`config.mk`:
```
export PLATFORM = ihp-sg13g2
export DESIGN_NAME = bsg_down_io_assembler
export DESIGN_NICKNAME = d
export VERILOG_FILES = /design/src/rtl/bsg_down_pkg.sv /design/src/rtl/bsg_down_byte_fifo.sv /design/src/rtl/bsg_down_io_assembler.sv
export SDC_FILE = /design/constraint.sdc
export NUM_CORES = 1
export LEC_CHECK = 0
export ABC_AREA = 1
export BUFFER_PORTS_ARGS = -buffer_cell sg13g2_buf_2
export CAP_MARGIN = 15
export CELL_PAD_IN_SITES_DETAIL_PLACEMENT = 1
export CELL_PAD_IN_SITES_GLOBAL_PLACEMENT = 2
export CORE_UTILIZATION = 41
export DETAILED_ROUTE_END_ITERATION = 8
export GPL_ROUTABILITY_DRIVEN = 0
export GPL_TIMING_DRIVEN = 0
export PLACE_DENSITY_LB_ADDON = 0.05
export SKIP_LAST_GASP = 1
export SLEW_MARGIN = 40
export SYNTH_ARGS = -nofsm -noshare
export SYNTH_HDL_FRONTEND = slang
export SYNTH_SLANG_ARGS = --single-unit
```
`constraint.sdc`:
```
create_clock -name clk -period 4.4 [get_ports clk]
set_clock_uncertainty 0.15 [all_clocks]
set_input_delay 0.22 -clock clk [delete_from_list [all_inputs] [get_ports clk]]
set_output_delay 0.22 -clock clk [all_outputs]
set_load 0.01 [all_outputs]
```
`src/rtl/bsg_down_pkg.sv`:
```
// Shared constants and types for the downstream I/O assembler.
// Holds the default sizing, the lane count and the assembly FSM states.
package bsg_down_pkg;

    localparam int unsigned DEPTH_LG_DEF    = 6;
    localparam int unsigned TOKEN_BATCH_DEF = 4;
    localparam int unsigned LANES           = 4;
    localparam int unsigned LANE_W          = $clog2(LANES);

    typedef enum logic [0:0] {
        ST_FILL = 1'b0,
        ST_HOLD = 1'b1
    } state_e;

endpackage

```
`src/rtl/bsg_down_byte_fifo.sv`:
```
// Byte FIFO with wrap-bit pointers. A push is ignored while full.
// There is no write-to-read bypass.
module bsg_down_byte_fifo
    import bsg_down_pkg::*;
#(
    parameter int unsigned DEPTH_LG = DEPTH_LG_DEF
) (
    input  logic       clk,
    input  logic       rst_n,
    input  logic       push_i,
    input  logic [7:0] data_i,
    input  logic       pop_i,
    output logic [7:0] data_o,
    output logic       full_o,
    output logic       empty_o
);

    localparam int unsigned DEPTH = 1 << DEPTH_LG;
    localparam logic [DEPTH_LG:0] PTR_ONE = (DEPTH_LG+1)'(1);

    logic [7:0]        mem_q [DEPTH];
    logic [DEPTH_LG:0] wptr_q;
    logic [DEPTH_LG:0] rptr_q;
    logic              wr_s;

    assign full_o  = (wptr_q[DEPTH_LG] != rptr_q[DEPTH_LG]) &&
                     (wptr_q[DEPTH_LG-1:0] == rptr_q[DEPTH_LG-1:0]);
    assign empty_o = (wptr_q == rptr_q);
    assign wr_s    = push_i && !full_o;
    assign data_o  = mem_q[rptr_q[DEPTH_LG-1:0]];

    // Pointer update; the caller only pops when not empty.
    always_ff @(posedge clk or negedge rst_n) begin
        if (!rst_n) begin
            wptr_q <= '0;
            rptr_q <= '0;
        end else begin
            if (wr_s) begin
                wptr_q <= wptr_q + PTR_ONE;
            end
            if (pop_i) begin
                rptr_q <= rptr_q + PTR_ONE;
            end
        end
    end

    // Storage is not reset; the pointers define which entries are live.
    always_ff @(posedge clk) begin
        if (wr_s) begin
            mem_q[wptr_q[DEPTH_LG-1:0]] <= data_i;
        end
    end

endmodule

```
`src/rtl/bsg_down_io_assembler.sv`:
```
// Packs four FIFO bytes into two half-words for the final core stage.
// Returns one credit token per TOKEN_BATCH bytes drained.
module bsg_down_io_assembler
    import bsg_down_pkg::*;
#(
    parameter int unsigned DEPTH_LG    = DEPTH_LG_DEF,
    parameter int unsigned TOKEN_BATCH = TOKEN_BATCH_DEF
) (
    input  logic        clk,
    input  logic        rst_n,
    input  logic        io_valid_in,
    input  logic [7:0]  io_data_in,
    input  logic        child_ready,
    output logic        child_valid,
    output logic [15:0] core_data0,
    output logic [15:0] core_data1,
    output logic        io_token_out,
    output logic        full,
    output logic        overflow
);

    localparam int unsigned TOK_W = (TOKEN_BATCH > 1) ? $clog2(TOKEN_BATCH) : 1;
    localparam logic [TOK_W-1:0] TOK_LAST = TOK_W'(TOKEN_BATCH - 1);
    localparam logic [TOK_W-1:0] TOK_ONE  = TOK_W'(1);

    state_e            state_q;
    logic [LANE_W-1:0] byte_cnt_q;
    logic [TOK_W-1:0]  tok_cnt_q;
    logic [15:0]       data0_q;
    logic [15:0]       data1_q;
    logic              valid_q;
    logic              token_q;
    logic              overflow_q;

    logic [7:0]        fifo_data_s;
    logic              full_s;
    logic              empty_s;
    logic              pop_s;
    logic              tok_wrap_s;

    assign pop_s      = (state_q == ST_FILL) && !empty_s;
    assign tok_wrap_s = (tok_cnt_q == TOK_LAST);

    bsg_down_byte_fifo #(
        .DEPTH_LG (DEPTH_LG)
    ) u_fifo (
        .clk     (clk),
        .rst_n   (rst_n),
        .push_i  (io_valid_in),
        .data_i  (io_data_in),
        .pop_i   (pop_s),
        .data_o  (fifo_data_s),
        .full_o  (full_s),
        .empty_o (empty_s)
    );

    // Assembly FSM, lane packing, token counting and sticky overflow.
    always_ff @(posedge clk or negedge rst_n) begin
        if (!rst_n) begin
            state_q    <= ST_FILL;
            byte_cnt_q <= '0;
            tok_cnt_q  <= '0;
            data0_q    <= 16'h0000;
            data1_q    <= 16'h0000;
            valid_q    <= 1'b0;
            token_q    <= 1'b0;
            overflow_q <= 1'b0;
        end else begin
            token_q <= pop_s && tok_wrap_s;
            if (pop_s) begin
                tok_cnt_q <= tok_wrap_s ? '0 : (tok_cnt_q + TOK_ONE);
            end
            if (io_valid_in && full_s) begin
                overflow_q <= 1'b1;
            end
            case (state_q)
                ST_FILL: begin
                    if (pop_s) begin
                        case (byte_cnt_q)
                            2'd0:    data0_q[7:0]  <= fifo_data_s;
                            2'd1:    data0_q[15:8] <= fifo_data_s;
                            2'd2:    data1_q[7:0]  <= fifo_data_s;
                            2'd3:    data1_q[15:8] <= fifo_data_s;
                            default: data0_q       <= data0_q;
                        endcase
                        byte_cnt_q <= byte_cnt_q + 2'd1;
                        if (byte_cnt_q == 2'd3) begin
                            valid_q <= 1'b1;
                            state_q <= ST_HOLD;
                        end
                    end
                end
                ST_HOLD: begin
                    if (child_ready) begin
                        valid_q <= 1'b0;
                        state_q <= ST_FILL;
                    end
                end
                default: begin
                    valid_q <= 1'b0;
                    state_q <= ST_FILL;
                end
            endcase
        end
    end

    assign child_valid  = valid_q;
    assign core_data0   = data0_q;
    assign core_data1   = data1_q;
    assign io_token_out = token_q;
    assign full         = full_s;
    assign overflow     = overflow_q;

endmodule

```
==> results of run 1 <==
[worst max-delay path by stage]
| stage | startpoint | endpoint | cells past startpoint |
|---|---|---|---|
| global placement | u_fifo.rptr_q[1]$_DFFE_PN0P_ | core_data0[4]$_DFFE_PN0P_ | 12 |
| global route | u_fifo.rptr_q[0]$_DFFE_PN0P_ | core_data1[3]$_DFFE_PN0P_ | 15 |
| floorplan | u_fifo.rptr_q[5]$_DFFE_PN0P_ | u_fifo.mem_q[24][6]$_DFFE_PP_ | 15 |
| detailed placement | u_fifo.rptr_q[0]$_DFFE_PN0P_ | core_data0[11]$_DFFE_PN0P_ | 15 |
| finish | u_fifo.rptr_q[0]$_DFFE_PN0P_ | core_data0[11]$_DFFE_PN0P_ | 15 |
| CTS | u_fifo.rptr_q[0]$_DFFE_PN0P_ | core_data0[11]$_DFFE_PN0P_ | 15 |
[worst max-delay path: stages (launching register included)]
cell and delay (ns):
sg13g2_dfrbpq_1 0.21, sg13g2_buf_8 0.09, sg13g2_buf_1 0.19, sg13g2_buf_4 0.19
sg13g2_buf_1 0.47, sg13g2_buf_2 0.25, sg13g2_buf_1 0.50, sg13g2_a21oi_1 0.36
sg13g2_nor2_1 0.13, sg13g2_nor2_1 0.06, sg13g2_nand2_1 0.06, sg13g2_nand3_1 0.14
sg13g2_nand3_1 0.12, sg13g2_nand2_2 0.20, sg13g2_nand2_1 0.07, sg13g2_nand2_1 0.05
[metal layers]
layer / track usage, % / vias up / share of wire, % / routed length, um
Metal5: 0.4275 / - / 1.1 / 2256
Metal4: 1.578 / 116 / 7.3 / 14810
Metal3: 27.30 / 1269 / 46 / 93280
Metal2: 37.26 / 13030 / 46 / 92330
Metal1: - / 12300 / - / -
[kinds of logic (layout without fill, tap and decap cells)]
logic type                after synthesis  after routing
AOI/OAI and AO/OA                     656            656
DFF                                   566            566
other                                   1            512
xor gates and xnor gates               16             16
buffers and inverters                 427            814
and+or+nand+nor                      1567           1567
[report_power, final]
part | internal, mW | switching [mW]
Clock | 3.20 | 1.72
Combinational | 2.34 | 5.73
Sequential | 9.59 | 0.682
Total | 15.1 | 8.13
[final cells by class]
type | instances | share of cell area, %
inverters | 111 | 1.001
flip-flops and latches | 566 | 43.32
tie cells | 512 | 5.806
multi-input cells | 2239 | 29.85
clock inverters | 1 | 0.01134
repair buffers | 289 | 3.439
clock buffers | 97 | 6.875
plain buffers | 316 | 9.696
[per-stage QoR]
stage / hold WS [ns] / worst slack [ns]
global route: 0.08216 / 0.9686
floorplan: 0.1116 / 2.968
finish: 0.1032 / 1.033
CTS: 0.04807 / 1.160
detailed placement: 0.1282 / 1.152
global placement: 0.1210 / 1.950
[cells in the final DEF, fill, tap and decap left out, drive strengths merged, types with 2 or more instances in the layout]
| cell type | instances |
|---|---|
| a21o | 2 |
| a21oi | 117 |
| a22oi | 6 |
| buf | 700 |
| dfrbpq | 566 |
| dlygate4sd3 | 2 |
| inv | 112 |
| nand2 | 930 |
| nand2b | 155 |
| nand3 | 331 |
| nor2 | 78 |
| nor2b | 53 |
| nor3 | 18 |
| o21ai | 530 |
| tiehi | 512 |
| xnor2 | 14 |
| xor2 | 2 |
[registers in the layout, indices dropped and copies added, names as in the netlist]
register,flops
u_fifo.mem_q,512
core_data1,16
io_token_out,1
u_fifo.rptr_q,7
u_fifo.wptr_q,7
tok_cnt_q,2
overflow,1
byte_cnt_q,2
state_q,1
core_data0,16
child_valid,1
==> metrics.md, run 1 <==
| Metric | Value |
|---|---|
| Fraction of synthesized cell area in xor and xnor cells | `less than 1%` |
| Worst-path clk slew | `around 0.030 ns` |
| Wire length of the first global-routing pass | `between 200 and 300 mm` |
| Fin crit share | `roughly three quarters` |
| Worst hold-check path type | `input pin to flop` |
| Startpoint of the worst hold path | `io_data_in[6]` |
| Main combinational cell family by area after synthesis | `simple AND/OR/NAND/NOR gates` |
| Reg2reg end | `core_data0[11]$_DFFE_PN0P_` |
| GR Overflow Total | `0` |
| Top-area cell type share of the netlist area | `between 50 and 60%` |
| Synthesized netlist cell count | `3233` |
| Die area | `0.1575 mm^2` |
| Area used by multi-input combinational logic | `0.01910 mm^2` |
| Number of cells traversed by the worst register-to-register path | `15` |
| Max-cap violations | `0` |
| I/O pin total | `48` |
| Fill count | `8748` |
| Cell Pwr Density | `363.6 mW/mm^2` |
| Register area | `0.02773 mm^2` |
| Shortest clock period the worst path allows after layout | `3.367 ns` |
| HPWL after detailed placement | `155.2 mm` |
| Cells on Worst Hold Path | `4` |
| Rows | `95` |
| Final Power | `~23 mW` |
| Vias | `26720` |
| Number of buffers added by the clock tree synthesis step | `88` |
| Sum of negative setup slack | `0 ns` |
| Max Buffers Root-to-Sink | `3` |
| Sink Count | `~570` |
| WL per Instance | `49.06 um` |
| Synthesis-to-finish area growth | `19.22%` |
| Share of cell area taken by muxes after synthesis | `0%` |
| Initial antenna violation count | `3` |
| Most numerous cell in the Yosys netlist | `sg13g2_nand2_1` |
| Final count of hold timing violations | `0` |
| Unrepaired setup endpoints after global routing | `no` |
| Core Box Area | `0.1298 mm^2` |
| Total leakage power | `about 4100 nW` |
| Critical R2R Launch | `u_fifo.rptr_q[0]$_DFFE_PN0P_` |
| Setup slack, reg-to-reg | `1.03 ns` |
| Core Util, Final | `just under 50%` |
| Die height | `396.9 um` |
| IR Drop Worst-Case VDD | `0.01034 V` |
| Largest area contributor in the synthesized netlist | `sg13g2_dfrbpq_1` |
| Effective utilization at floorplan | `41.36%` |
| Final Setup Violations | `0` |
| Biggest fanout along the worst timing path | `8` |
| Relative slew slack | `between 60 and 70%` |
| # DRC | `0` |
| Overall die width | `about 400 um` |
| Clock tree from TritonCTS | `built` |
| Complex-gate fraction of the synthesized area | `11.13%` |
| Initial DRC Count | `2524` |
| Post-Layout Inst Area | `0.06400 mm^2` |
| Failing checks | `fanout limit` |
| Vias per Instance | `6.469` |
| Total iterations of the first detailed-routing run | `5` |
| Leading register cell type out of synthesis | `sg13g2_dfrbpq_1` |
| Outcome | `finished, violations left` |
| Pins over their fanout limit | `1` |
| Transition time of the tightest slew-check pin | `between 0.7 and 0.8 ns` |
| Number of well taps | `0` |
| Destination of the worst hold path | `u_fifo.mem_q[30][6]$_DFFE_PP_` |
| Port Buf Inserts | `47` |
| CP endpoint kind | `flop` |
| YS warnings | `1` |
| Simple-gate area share of the yosys netlist | `24.02%` |
| Post-Place Cell Area | `0.05955 mm^2` |
| Worst skew pair latency | `0.35 ns` |
| Commonest cells in the netlist | `sg13g2_nand2_1, sg13g2_dfrbpq_1, sg13g2_o21ai_1, sg13g2_nand3_1, sg13g2_nand2b_1` |
| Remaining antenna violation count after routing | `0` |
| Via count of the first global-routing pass | `26140` |
| Worst Setup Start Kind | `flop` |
| H-tree levels | `4` |
| Category of the most critical setup path | `flop to flop` |
| Cell variety after synth | `28` |
| Max Slew Vio Count | `0` |
| Largest net degree at the start of global routing | `17` |
| Total of flip-flops plus latches after synthesis | `566` |
| Count of instances resized after the clock tree is built | `0` |
| Fraction of layout instances using a drive strength above 1 | `12.95%` |
| Root cell of the clock tree | `sg13g2_buf_16` |
| Total Routed Length | `202.7 mm` |
| Post-CTS Setup Bufs | `0` |
| Diode insertion count for antenna repair | `0` |
| Inst Count DP | `about 4000` |
| Global-route usage over all layers | `16.40%` |
| Critical Path AT | `3.45 ns` |
| Hold Buf Count CTS | `2` |
| Required time at the endpoint of the critical path | `~4.5 ns` |
| # nets final | `4135` |
| Cells taking the most area after synthesis | `sg13g2_dfrbpq_1, sg13g2_nand2_1, sg13g2_o21ai_1` |
| Synthesized area per cell | `around 17 um^2` |
| Fmax | `0.2970 GHz` |
| Post-Syn Area | `roughly 0.054 mm^2` |
| Non-filler cells, final | `slightly above 4000` |
| Sequential fraction of the synthesis area | `51.65%` |
Note: power is estimated with default switching activity, not from simulation.
==> run 2: changes to the inputs <==
--- a/config.mk
+++ b/config.mk
@@ -5,7 +5,7 @@
 export SDC_FILE = /design/constraint.sdc
 export NUM_CORES = 1
 export LEC_CHECK = 0
-export ABC_AREA = 1
+export ABC_AREA = 0
 export BUFFER_PORTS_ARGS = -buffer_cell sg13g2_buf_2
 export CAP_MARGIN = 15
 export CELL_PAD_IN_SITES_DETAIL_PLACEMENT = 1
==> constraint.sdc (replaced) <==
create_clock -name clk -period 3.2 [get_ports clk]
set_clock_uncertainty 0.15 [all_clocks]
set_input_delay 0.16 -clock clk [delete_from_list [all_inputs] [get_ports clk]]
set_output_delay 0.16 -clock clk [all_outputs]
set_load 0.01 [all_outputs]
==> run 2 against run 1 <==
  * The run still ends with fanout limit unresolved
  * Critical path type unchanged
  * Hold slack worse by 0.055 ns
  * Largest power group unchanged
  * Setup slack got worse by 0.86 ns
  * Largest cell class unchanged
  * Core utilization rose by 0.17 points
==> metrics.md, run 2 <==
| Metric | Value |
|---|---|
| # nets final | `2594 (was 4135)` |
| Max Slew Vio Count | `0 (unchanged)` |
| Worst skew pair latency | `0.34 ns (was 0.35 ns)` |
| Fill count | `6988 (was 8748)` |
| Unrepaired setup endpoints after global routing | `no (unchanged)` |
| Outcome | `finished, violations left (unchanged)` |
| Core Box Area | `0.1195 mm^2 (was 0.1298 mm^2)` |
| Cells taking the most area after synthesis | `sg13g2_dfrbpq_1, sg13g2_mux2_1, sg13g2_mux4_1 (was sg13g2_dfrbpq_1, sg13g2_nand2_1, sg13g2_o21ai_1)` |
| Worst setup margin | `0.1771 ns (was 1.033 ns)` |
| Delay of the slowest cell on the worst path | `0.41 ns (was 0.50 ns)` |
| Rows | `91 (was 95)` |
| Max-cap violations | `0 (unchanged)` |
| Total Routed Length | `134.1 mm (was 202.7 mm)` |
| WL per Instance | `51.77 um (was 49.06 um)` |
| Clock tree from TritonCTS | `built (unchanged)` |
| Die height | `382.9 um (was 396.9 um)` |
| Number of buffers added by the clock tree synthesis step | `88 (unchanged)` |
| Root cell of the clock tree | `sg13g2_buf_16 (unchanged)` |
| Failing checks | `fanout limit (unchanged)` |
| Worst-path clk slew | `0.03 ns (about the same)` |
| Final Setup Violations | `0 (unchanged)` |
| Internal cell power | `21.57 mW (was 15.13 mW)` |
| Port Buf Inserts | `38 (was 47)` |
| Register area | `0.02773 mm^2 (unchanged)` |
| Total buffers and inverters traversed by the critical path | `6 (unchanged)` |
| Sink Count | `566 (unchanged)` |
| # DRC | `0 (unchanged)` |
| Inst Count DP | `2484 (was 4029)` |
| Total of flip-flops plus latches after synthesis | `566 (unchanged)` |
| Synthesis-to-finish area growth | `19.19% (was 19.22%)` |
| Pre-CTS WS | `-0.3342 ns (was 1.152 ns)` |
| Main combinational cell family by area after synthesis | `multiplexers (was simple AND/OR/NAND/NOR gates)` |
| Most frequent standard cell in the layout excluding fill and tap cells | `sg13g2_mux2_1 (was sg13g2_nand2_1)` |
| Amount of wire on Metal3 after detailed routing | `64.51 mm (was 93.28 mm)` |
| Biggest fanout along the worst timing path | `8 (unchanged)` |
| Overall die width | `382.9 um (was 396.9 um)` |
| Final Power | `28.53 mW (was 23.27 mW)` |
| Wire length of the first global-routing pass | `180.9 mm (was 267.4 mm)` |
| CP endpoint kind | `flop (unchanged)` |
| Fmax | `0.3308 GHz (was 0.2970 GHz)` |
| Diode insertion count for antenna repair | `0 (unchanged)` |
| Max Buffers Root-to-Sink | `3 (unchanged)` |
| Area used by multi-input combinational logic | `0.01825 mm^2 (was 0.01910 mm^2)` |
| H-tree levels | `4 (unchanged)` |
| Global-route usage over all layers | `11.79% (was 16.40%)` |
| Core Util, Final | `49.48% (was 49.31%)` |
| Initial DRC Count | `987 (was 2524)` |
| IR Drop Worst-Case VDD | `0.005957 V (was 0.01034 V)` |
| Most numerous cell in the Yosys netlist | `sg13g2_mux2_1 (was sg13g2_nand2_1)` |
| Category of the most critical setup path | `flop to flop (unchanged)` |
| Largest area contributor in the synthesized netlist | `sg13g2_dfrbpq_1 (unchanged)` |
| Sequential power share | `47.3% (was 44.1%)` |
| Most frequent cell on the critical path | `sg13g2_buf_1` |
| Leading register cell type out of synthesis | `sg13g2_dfrbpq_1 (unchanged)` |
| Effective utilization at floorplan | `41.51% (was 41.36%)` |
| Simple-gate area share of the yosys netlist | `3.905% (was 24.02%)` |
| Synthesized area per cell | `27.40 um^2 (was 16.61 um^2)` |
| Vias per Instance | `6.347 (was 6.469)` |
| Most used cells in the layout excluding fill and tap cells | `sg13g2_mux2_1, sg13g2_dfrbpq_1, sg13g2_tiehi (was sg13g2_nand2_1, sg13g2_dfrbpq_1, sg13g2_o21ai_1)` |
| Cells along the critical path | `buf_16 > buf_8 > buf_1 > buf_4 > buf_1 > mux4_1 > a22oi_1 > nand2_1 > a22oi_1 > o21ai_1 > buf_1 > mux2_1 (was buf_8 > buf_1 > buf_4 > buf_1 > buf_2 > buf_1 > a21oi_1 > nor2_1 > nor2_1 > nand2_1 > nand3_1 > nand3_1 > nand2_2 > nand2_1 > nand2_1)` |
| Relative slew slack | `76.05% (was 69.75%)` |
| Final count of hold timing violations | `0 (unchanged)` |
| Sw frac | `24.37% (was 34.94%)` |
| Total leakage power | `4035 nW (was 4145 nW)` |
| Shortest clock period the worst path allows after layout | `3.023 ns (was 3.367 ns)` |
| Cell Pwr Density | `482.4 mW/mm^2 (was 363.6 mW/mm^2)` |
| Number of well taps | `0 (unchanged)` |
| I/O pin total | `48 (unchanged)` |
| Proportion of power drawn by combinational gates | `29.2% (was 34.7%)` |
| Fraction of layout instances using a drive strength above 1 | `13.82% (was 12.95%)` |
| Largest net degree at the start of global routing | `17 (unchanged)` |
| Complex-gate fraction of the synthesized area | `1.837% (was 11.13%)` |
| Synthesized netlist cell count | `1811 (was 3233)` |
| Total iterations of the first detailed-routing run | `4 (was 5)` |
| Post-CTS Setup Bufs | `0 (unchanged)` |
| Cell variety after synth | `36 (was 28)` |
| Wire length the detailed router placed on Metal2 | `67.13 mm (was 92.33 mm)` |
| Highest-delay cell along the critical path | `sg13g2_buf_1 (unchanged)` |
| Sequential fraction of the synthesis area | `55.88% (was 51.65%)` |
| Proportion of power drawn by the clock network | `23.4% (was 21.2%)` |
| Share of cell area taken by muxes after synthesis | `30.33% (was 0%)` |
| Post-Syn Area | `0.04962 mm^2 (was 0.05368 mm^2)` |
| Worst Setup Start Kind | `flop (unchanged)` |
| Top-area cell type share of the netlist area | `55.88% (was 51.65%)` |
| Initial antenna violation count | `2 (was 3)` |
| Cell family contributing the most delay on the critical path | `buffers and inverters (unchanged)` |
| Transition time of the tightest slew-check pin | `0.6004 ns (was 0.7584 ns)` |
| Post-Layout Inst Area | `0.05915 mm^2 (was 0.06400 mm^2)` |
| Die area | `0.1466 mm^2 (was 0.1575 mm^2)` |
| Fin Hold WS | `0.04864 ns (was 0.1032 ns)` |
| Via count of the first global-routing pass | `17850 (was 26140)` |
| GR Overflow Total | `0 (unchanged)` |
| Fraction of synthesized cell area in xor and xnor cells | `0.7020% (was 0.4326%)` |
| Non-filler cells, final | `2590 (was 4131)` |
| Remaining antenna violation count after routing | `0 (unchanged)` |
| Max FFs per register | `512 (unchanged)` |
| Pins over their fanout limit | `1 (unchanged)` |
| Critical Path AT | `3.09 ns (was 3.45 ns)` |
| YS warnings | `1 (unchanged)` |
| Worst hold-check path type | `input pin to flop (unchanged)` |
| HPWL after detailed placement | `101.6 mm (was 155.2 mm)` |
| Commonest cells in the netlist | `sg13g2_mux2_1, sg13g2_dfrbpq_1, sg13g2_mux4_1, sg13g2_buf_8, sg13g2_buf_1 (was sg13g2_nand2_1, sg13g2_dfrbpq_1, sg13g2_o21ai_1, sg13g2_nand3_1, sg13g2_nand2b_1)` |
| Post-Place Cell Area | `0.05458 mm^2 (was 0.05955 mm^2)` |
| Switching power total | `6.954 mW (was 8.131 mW)` |
| Fin crit share | `94.46% (was 76.52%)` |
| Metal4 WL | `2.362 mm (was 14.81 mm)` |
| Vias | `16440 (was 26720)` |
| Required time at the endpoint of the critical path | `3.27 ns (was 4.48 ns)` |
| Sum of negative setup slack | `0 ns (unchanged)` |
[run 2: cells by family (layout without fill, tap and decap cells)]
family	after synthesis	after routing
compound gates	89	89
other cells	1	512
flops	566	566
xor+xnor	24	24
simple gates	207	207
buf+inv	231	499
mux	693	693
[run 2: worst paths after layout]
path	from	end	slack (ns)	depth (start not counted)
max	u_fifo.rptr_q[2]$_DFFE_PN0P_	core_data0[10]$_DFFE_PN0P_	0.18	12
min	io_data_in[7]	u_fifo.mem_q[2][7]$_DFFE_PP_	0.05	2
max reg2reg	u_fifo.rptr_q[2]$_DFFE_PN0P_	core_data0[10]$_DFFE_PN0P_	0.18	12
min reg2reg	tok_cnt_q[1]$_DFFE_PN0P_	tok_cnt_q[1]$_DFFE_PN0P_	0.13	1
max in group asynchronous	rst_n	core_data0[3]$_DFFE_PN0P_	2.15	5
min in group asynchronous	rst_n	core_data1[7]$_DFFE_PN0P_	0.07	2
[run 2: repair_timing]
action	in CTS	in global routing
endpoints found under the hold margin	16	0
resized for setup	8	10
pin swaps	1	1
setup endpoints to repair	32	32
hold buffers	8	0
[run 2: layer usage]
metal	global-route usage [%]	vias up	part of all wire, %
Metal1	-	8188	-
Metal5	0	-	0.067
Metal3	20.53	216	48
Metal4	0.1940	11	1.8
Metal2	26.98	8024	50
[run 2: power groups by stage]
stage               logic [mW]  registers [mW]  clock network (mW)
finish                    8.34            13.5                6.69
floorplan                 5.64            13.3                   0
CTS                       8.40            13.5                6.71
global route              8.88            13.7                6.97
global placement          7.86            13.5                   0
detailed placement        8.35            13.6                   0
[run 2: cell type report]
| class | count | share of cell area, % |
|---|---|---|
| clock inverter | 1 | 0.01227 |
| multi-input combinational | 1013 | 30.85 |
| sequential | 566 | 46.88 |
| clock buffer | 97 | 7.439 |
| inverter | 13 | 0.1288 |
| buffer | 218 | 6.028 |
| timing repair buffer | 170 | 2.380 |
| tie | 512 | 6.282 |
==> run 3: changes to the inputs <==
--- a/config.mk
+++ b/config.mk
@@ -19,4 +19,5 @@
 export SLEW_MARGIN = 40
 export SYNTH_ARGS = -nofsm -noshare
 export SYNTH_HDL_FRONTEND = slang
+export SYNTH_HIERARCHICAL = 1
 export SYNTH_SLANG_ARGS = --single-unit
==> run 3 against run 2 <==
  * Via count shrank 1.5%
  * Fmax barely moved
  * Critical endpoint is now core_data1[11]$_DFFE_PN0P_
  * Flip-flop and latch count unchanged
  * The flow still finishes with violations (fanout limit)
  * Clock power about the same
  * Register-to-register slack about the same
==> metrics.md, run 3 <==
| Metric | Value |
|---|---|
| Proportion of power drawn by the clock network | `22.7% (was 23.4%)` |
| Metal4 WL | `2.738 mm (was 2.362 mm)` |
| Number of buffers added by the clock tree synthesis step | `88 (unchanged)` |
| Unrepaired setup endpoints after global routing | `no (unchanged)` |
| Rows | `91 (unchanged)` |
| Core Util, Final | `49.34% (was 49.48%)` |
| Max FFs per register | `512 (unchanged)` |
| Simple-gate area share of the yosys netlist | `4.068% (was 3.905%)` |
| Reg2reg end | `core_data1[11]$_DFFE_PN0P_ (was core_data0[10]$_DFFE_PN0P_)` |
| GR Overflow Total | `0 (unchanged)` |
| Worst skew pair latency | `0.34 ns (about the same)` |
| Sequential fraction of the synthesis area | `56.67% (was 55.88%)` |
| Failing checks | `fanout limit (unchanged)` |
| Critical R2R Launch | `u_fifo/rptr_q[2]$_DFFE_PN0P_ (was u_fifo.rptr_q[2]$_DFFE_PN0P_)` |
| Via count of the first global-routing pass | `17930 (was 17850)` |
| Post-Syn Area | `0.04893 mm^2 (was 0.04962 mm^2)` |
| Switching power total | `7.219 mW (was 6.954 mW)` |
| Initial antenna violation count | `4 (was 2)` |
| Internal cell power | `22.21 mW (was 21.57 mW)` |
| Cell variety after synth | `40 (was 36)` |
| Highest-delay cell along the critical path | `sg13g2_a221oi_1 (was sg13g2_buf_1)` |
| Final count of hold timing violations | `0 (unchanged)` |
| Amount of wire on Metal3 after detailed routing | `63.95 mm (was 64.51 mm)` |
| Transition time of the tightest slew-check pin | `0.6333 ns (was 0.6004 ns)` |
| Pins over their fanout limit | `2 (was 1)` |
| Overall die width | `380.5 um (was 382.9 um)` |
| Synthesized netlist cell count | `1766 (was 1811)` |
| Die height | `380.5 um (was 382.9 um)` |
| Leading register cell type out of synthesis | `sg13g2_dfrbpq_1 (unchanged)` |
| Fraction of layout instances using a drive strength above 1 | `12.85% (was 13.82%)` |
| Cells taking the most area after synthesis | `sg13g2_dfrbpq_1, sg13g2_mux2_1, sg13g2_mux4_1 (unchanged)` |
| CP endpoint kind | `flop (unchanged)` |
| Number of well taps | `0 (unchanged)` |
| Cells on Worst Hold Path | `3 (was 2)` |
| Largest area contributor in the synthesized netlist | `sg13g2_dfrbpq_1 (unchanged)` |
| Root cell of the clock tree | `sg13g2_buf_16 (unchanged)` |
| Synthesis-to-finish area growth | `19.72% (was 19.19%)` |
| Final Setup Violations | `0 (unchanged)` |
| Startpoint of the worst hold path | `io_data_in[5] (was io_data_in[7])` |
| Clock tree from TritonCTS | `built (unchanged)` |
| # nets final | `2557 (was 2594)` |
| Main combinational cell family by area after synthesis | `multiplexers (unchanged)` |
| I/O pin total | `48 (unchanged)` |
| Cells along the critical path | `buf_4 > buf_4 > buf_4 > buf_2 > buf_2 > buf_2 > buf_4 > mux2_1 > a221oi_1 > nand2b_1 > o21ai_1 > mux2_1 (was buf_16 > buf_8 > buf_1 > buf_4 > buf_1 > mux4_1 > a22oi_1 > nand2_1 > a22oi_1 > o21ai_1 > buf_1 > mux2_1)` |
| Worst Setup Start Kind | `flop (unchanged)` |
| Total leakage power | `4012 nW (was 4035 nW)` |
| Shortest clock period the worst path allows after layout | `3.021 ns (was 3.023 ns)` |
| Most used cells in the layout excluding fill and tap cells | `sg13g2_dfrbpq_1, sg13g2_mux2_1, sg13g2_tiehi (was sg13g2_mux2_1, sg13g2_dfrbpq_1, sg13g2_tiehi)` |
| # DRC | `0 (unchanged)` |
| Biggest fanout along the worst timing path | `8 (unchanged)` |
| Sequential power share | `48.1% (was 47.3%)` |
| Critical Path AT | `3.09 ns (about the same)` |
| Port Buf Inserts | `39 (was 38)` |
| Total of flip-flops plus latches after synthesis | `566 (unchanged)` |
| Delay of the slowest cell on the worst path | `0.42 ns (was 0.41 ns)` |
| Most frequent standard cell in the layout excluding fill and tap cells | `sg13g2_dfrbpq_1 (was sg13g2_mux2_1)` |
| Number of cells traversed by the worst register-to-register path | `12 (unchanged)` |
| Vias per Instance | `6.343 (was 6.347)` |
| Max-cap violations | `0 (unchanged)` |
| Worst-path clk slew | `0.02 ns (was 0.03 ns)` |
| Sw frac | `24.53% (was 24.37%)` |
| Most frequent cell on the critical path | `sg13g2_buf_4 (was sg13g2_buf_1)` |
| Worst hold-check path type | `input pin to flop (unchanged)` |
| Proportion of power drawn by combinational gates | `29.2% (about the same)` |
| Effective utilization at floorplan | `41.22% (was 41.51%)` |
| Global-route usage over all layers | `12.01% (was 11.79%)` |
| Fin crit share | `94.40% (was 94.46%)` |
| Cell Pwr Density | `502.5 mW/mm^2 (was 482.4 mW/mm^2)` |
| Top Layer Used | `Metal5 (unchanged)` |
| Share of cell area taken by muxes after synthesis | `30.78% (was 30.33%)` |
| Total iterations of the first detailed-routing run | `5 (was 4)` |
| Category of the most critical setup path | `flop to flop (unchanged)` |
| Max Buffers Root-to-Sink | `3 (unchanged)` |
| Relative slew slack | `74.74% (was 76.05%)` |
| Wire length the detailed router placed on Metal2 | `67.28 mm (was 67.13 mm)` |
| YS warnings | `4 (was 1)` |
| Core Box Area | `0.1187 mm^2 (was 0.1195 mm^2)` |
| Destination of the worst hold path | `u_fifo/mem_q[44][5]$_DFFE_PP_ (was u_fifo.mem_q[2][7]$_DFFE_PP_)` |
| Wire length of the first global-routing pass | `180.7 mm (was 180.9 mm)` |
| Top-area cell type share of the netlist area | `56.67% (was 55.88%)` |
| HPWL after detailed placement | `102.3 mm (was 101.6 mm)` |
| Remaining antenna violation count after routing | `0 (unchanged)` |
| Synthesized area per cell | `27.71 um^2 (was 27.40 um^2)` |
| Sink Count | `566 (unchanged)` |
| H-tree levels | `4 (unchanged)` |
| Commonest cells in the netlist | `sg13g2_dfrbpq_1, sg13g2_mux2_1, sg13g2_mux4_1, sg13g2_buf_1, sg13g2_buf_8 (was sg13g2_mux2_1, sg13g2_dfrbpq_1, sg13g2_mux4_1, sg13g2_buf_8, sg13g2_buf_1)` |
| Complex-gate fraction of the synthesized area | `1.459% (was 1.837%)` |
| WL per Instance | `52.47 um (was 51.77 um)` |
| Total Routed Length | `134.0 mm (was 134.1 mm)` |
| Vias | `16200 (was 16440)` |
| IR Drop Worst-Case VDD | `0.01099 V (was 0.005957 V)` |
| Required time at the endpoint of the critical path | `3.27 ns (about the same)` |
| Outcome | `finished, violations left (unchanged)` |
| Setup slack, reg-to-reg | `0.18 ns (about the same)` |
| Critical Path Source | `u_fifo/rptr_q[2]$_DFFE_PN0P_ (was u_fifo.rptr_q[2]$_DFFE_PN0P_)` |
| Max Slew Vio Count | `0 (unchanged)` |
| Sum of negative setup slack | `0 ns (unchanged)` |
| Largest net degree at the start of global routing | `17 (unchanged)` |
| Fill count | `6937 (was 6988)` |
| Fraction of synthesized cell area in xor and xnor cells | `0.6823% (was 0.7020%)` |
| Most numerous cell in the Yosys netlist | `sg13g2_dfrbpq_1 (was sg13g2_mux2_1)` |
| Die area | `0.1447 mm^2 (was 0.1466 mm^2)` |
| Initial DRC Count | `833 (was 987)` |
| Fmax | `0.3310 GHz (was 0.3308 GHz)` |
==> run 3: cell count changes in the layout (fill, tap and decap cells not counted), moves of 7 or more <==
cell            delta
sg13g2_nor2b_2     +9
sg13g2_nand3_1    +17
sg13g2_nand4_1    -13
sg13g2_nand2_2     +9
sg13g2_xnor2_1     -8
sg13g2_nor2b_1    +10
sg13g2_nor2_2     -39
sg13g2_o21ai_1    -21
sg13g2_buf_8      -21
sg13g2_mux2_1     -12
sg13g2_buf_2      +13
sg13g2_buf_4      -10
sg13g2_xor2_1      +7
==> run 3: timing repair <==
action                                  in CTS  in global routing
resized for setup                           16                  9
endpoints found under the setup margin      32                 28
hold buffers                                 9                  0
setup buffers                                2                  2
hold endpoints to repair                    18                  0
pin swaps                                    3                  4
==> run 3: how the worst max path moves through the flow <==
stage	end	slack (ns)
2_1_floorplan	core_data0[9]$_DFFE_PN0P_	1.54
3_3_place_gp	core_data0[7]$_DFFE_PN0P_	0.38
3_5_place_dp	core_data0[13]$_DFFE_PN0P_	-0.80
4_1_cts	core_data1[9]$_DFFE_PN0P_	0.001
5_1_grt	core_data1[9]$_DFFE_PN0P_	0.03
6_report	core_data1[11]$_DFFE_PN0P_	0.18
==> run 3: layer usage <==
| layer | global-route usage (%) | up-vias |
|---|---|---|
| Metal1 | - | 8066 |
| Metal2 | 27.40 | 7902 |
| Metal3 | 20.80 | 224 |
| Metal4 | 0.3901 | 8 |
| Metal5 | 0 | - |
==> run 3: power groups by stage <==
stage	Sequential (mW)	Combinational [mW]	Clock [mW]
final	14.2	8.61	6.67
after global routing	14.3	9.12	6.97
after CTS	14.2	8.60	6.70
after detailed placement	14.2	8.53	0
after global placement	14.1	8.11	0
after floorplan	13.9	5.63	0
==> run 3: final cells by class <==
| class | instances | area [um^2] | area share [%] |
|---|---|---|---|
| clock inverters | 1 | 7.258 | 0.01239 |
| plain buffers | 200 | 3028 | 5.170 |
| repair buffers | 178 | 1528 | 2.608 |
| clock buffers | 97 | 4400 | 7.511 |
| inverters | 11 | 67.13 | 0.1146 |
| tie cells | 512 | 3716 | 6.344 |
| flip-flops and latches | 566 | 27730 | 47.33 |
| multi-input cells | 988 | 18100 | 30.90 |
| diodes | 1 | 5.443 | 0.009292 |
==> run 3: metrics by stage <==
stage | hold WS [ns] | std cells | cell area (um^2) | power, mW | setup WS [ns]
after floorplan | 0.1070 | 2277 | 52640 | 19.56 | 1.542
after detailed placement | 0.1262 | 2442 | 53910 | 22.77 | -0.7988
after global placement | 0.1217 | 2316 | 52990 | 22.25 | 0.3752
after global routing | 0.06136 | 2553 | 58570 | 30.43 | 0.02788
final | 0.07964 | 2554 | 58580 | 29.44 | 0.1791
after CTS | 0.04432 | 2551 | 58520 | 29.47 | 0.001113
==> run 3: cells by family after synthesis <==
kind of cell	count (synthesis)
flip-flops	566
XOR/XNOR	23
AO/OA/AOI/OAI	69
other	1
buffers and inverters	211
multiplexers	687
AND/OR/NAND/NOR	209
==> run 3: critical path: cells and delay by family (launching register included) <==
kind	cells	cell delay [ns]
and+or+nand+nor	1	0.22
AOI/OAI and AO/OA	2	0.65
DFF	1	0.17
muxes	2	0.42
buffers and inverters	7	1.28
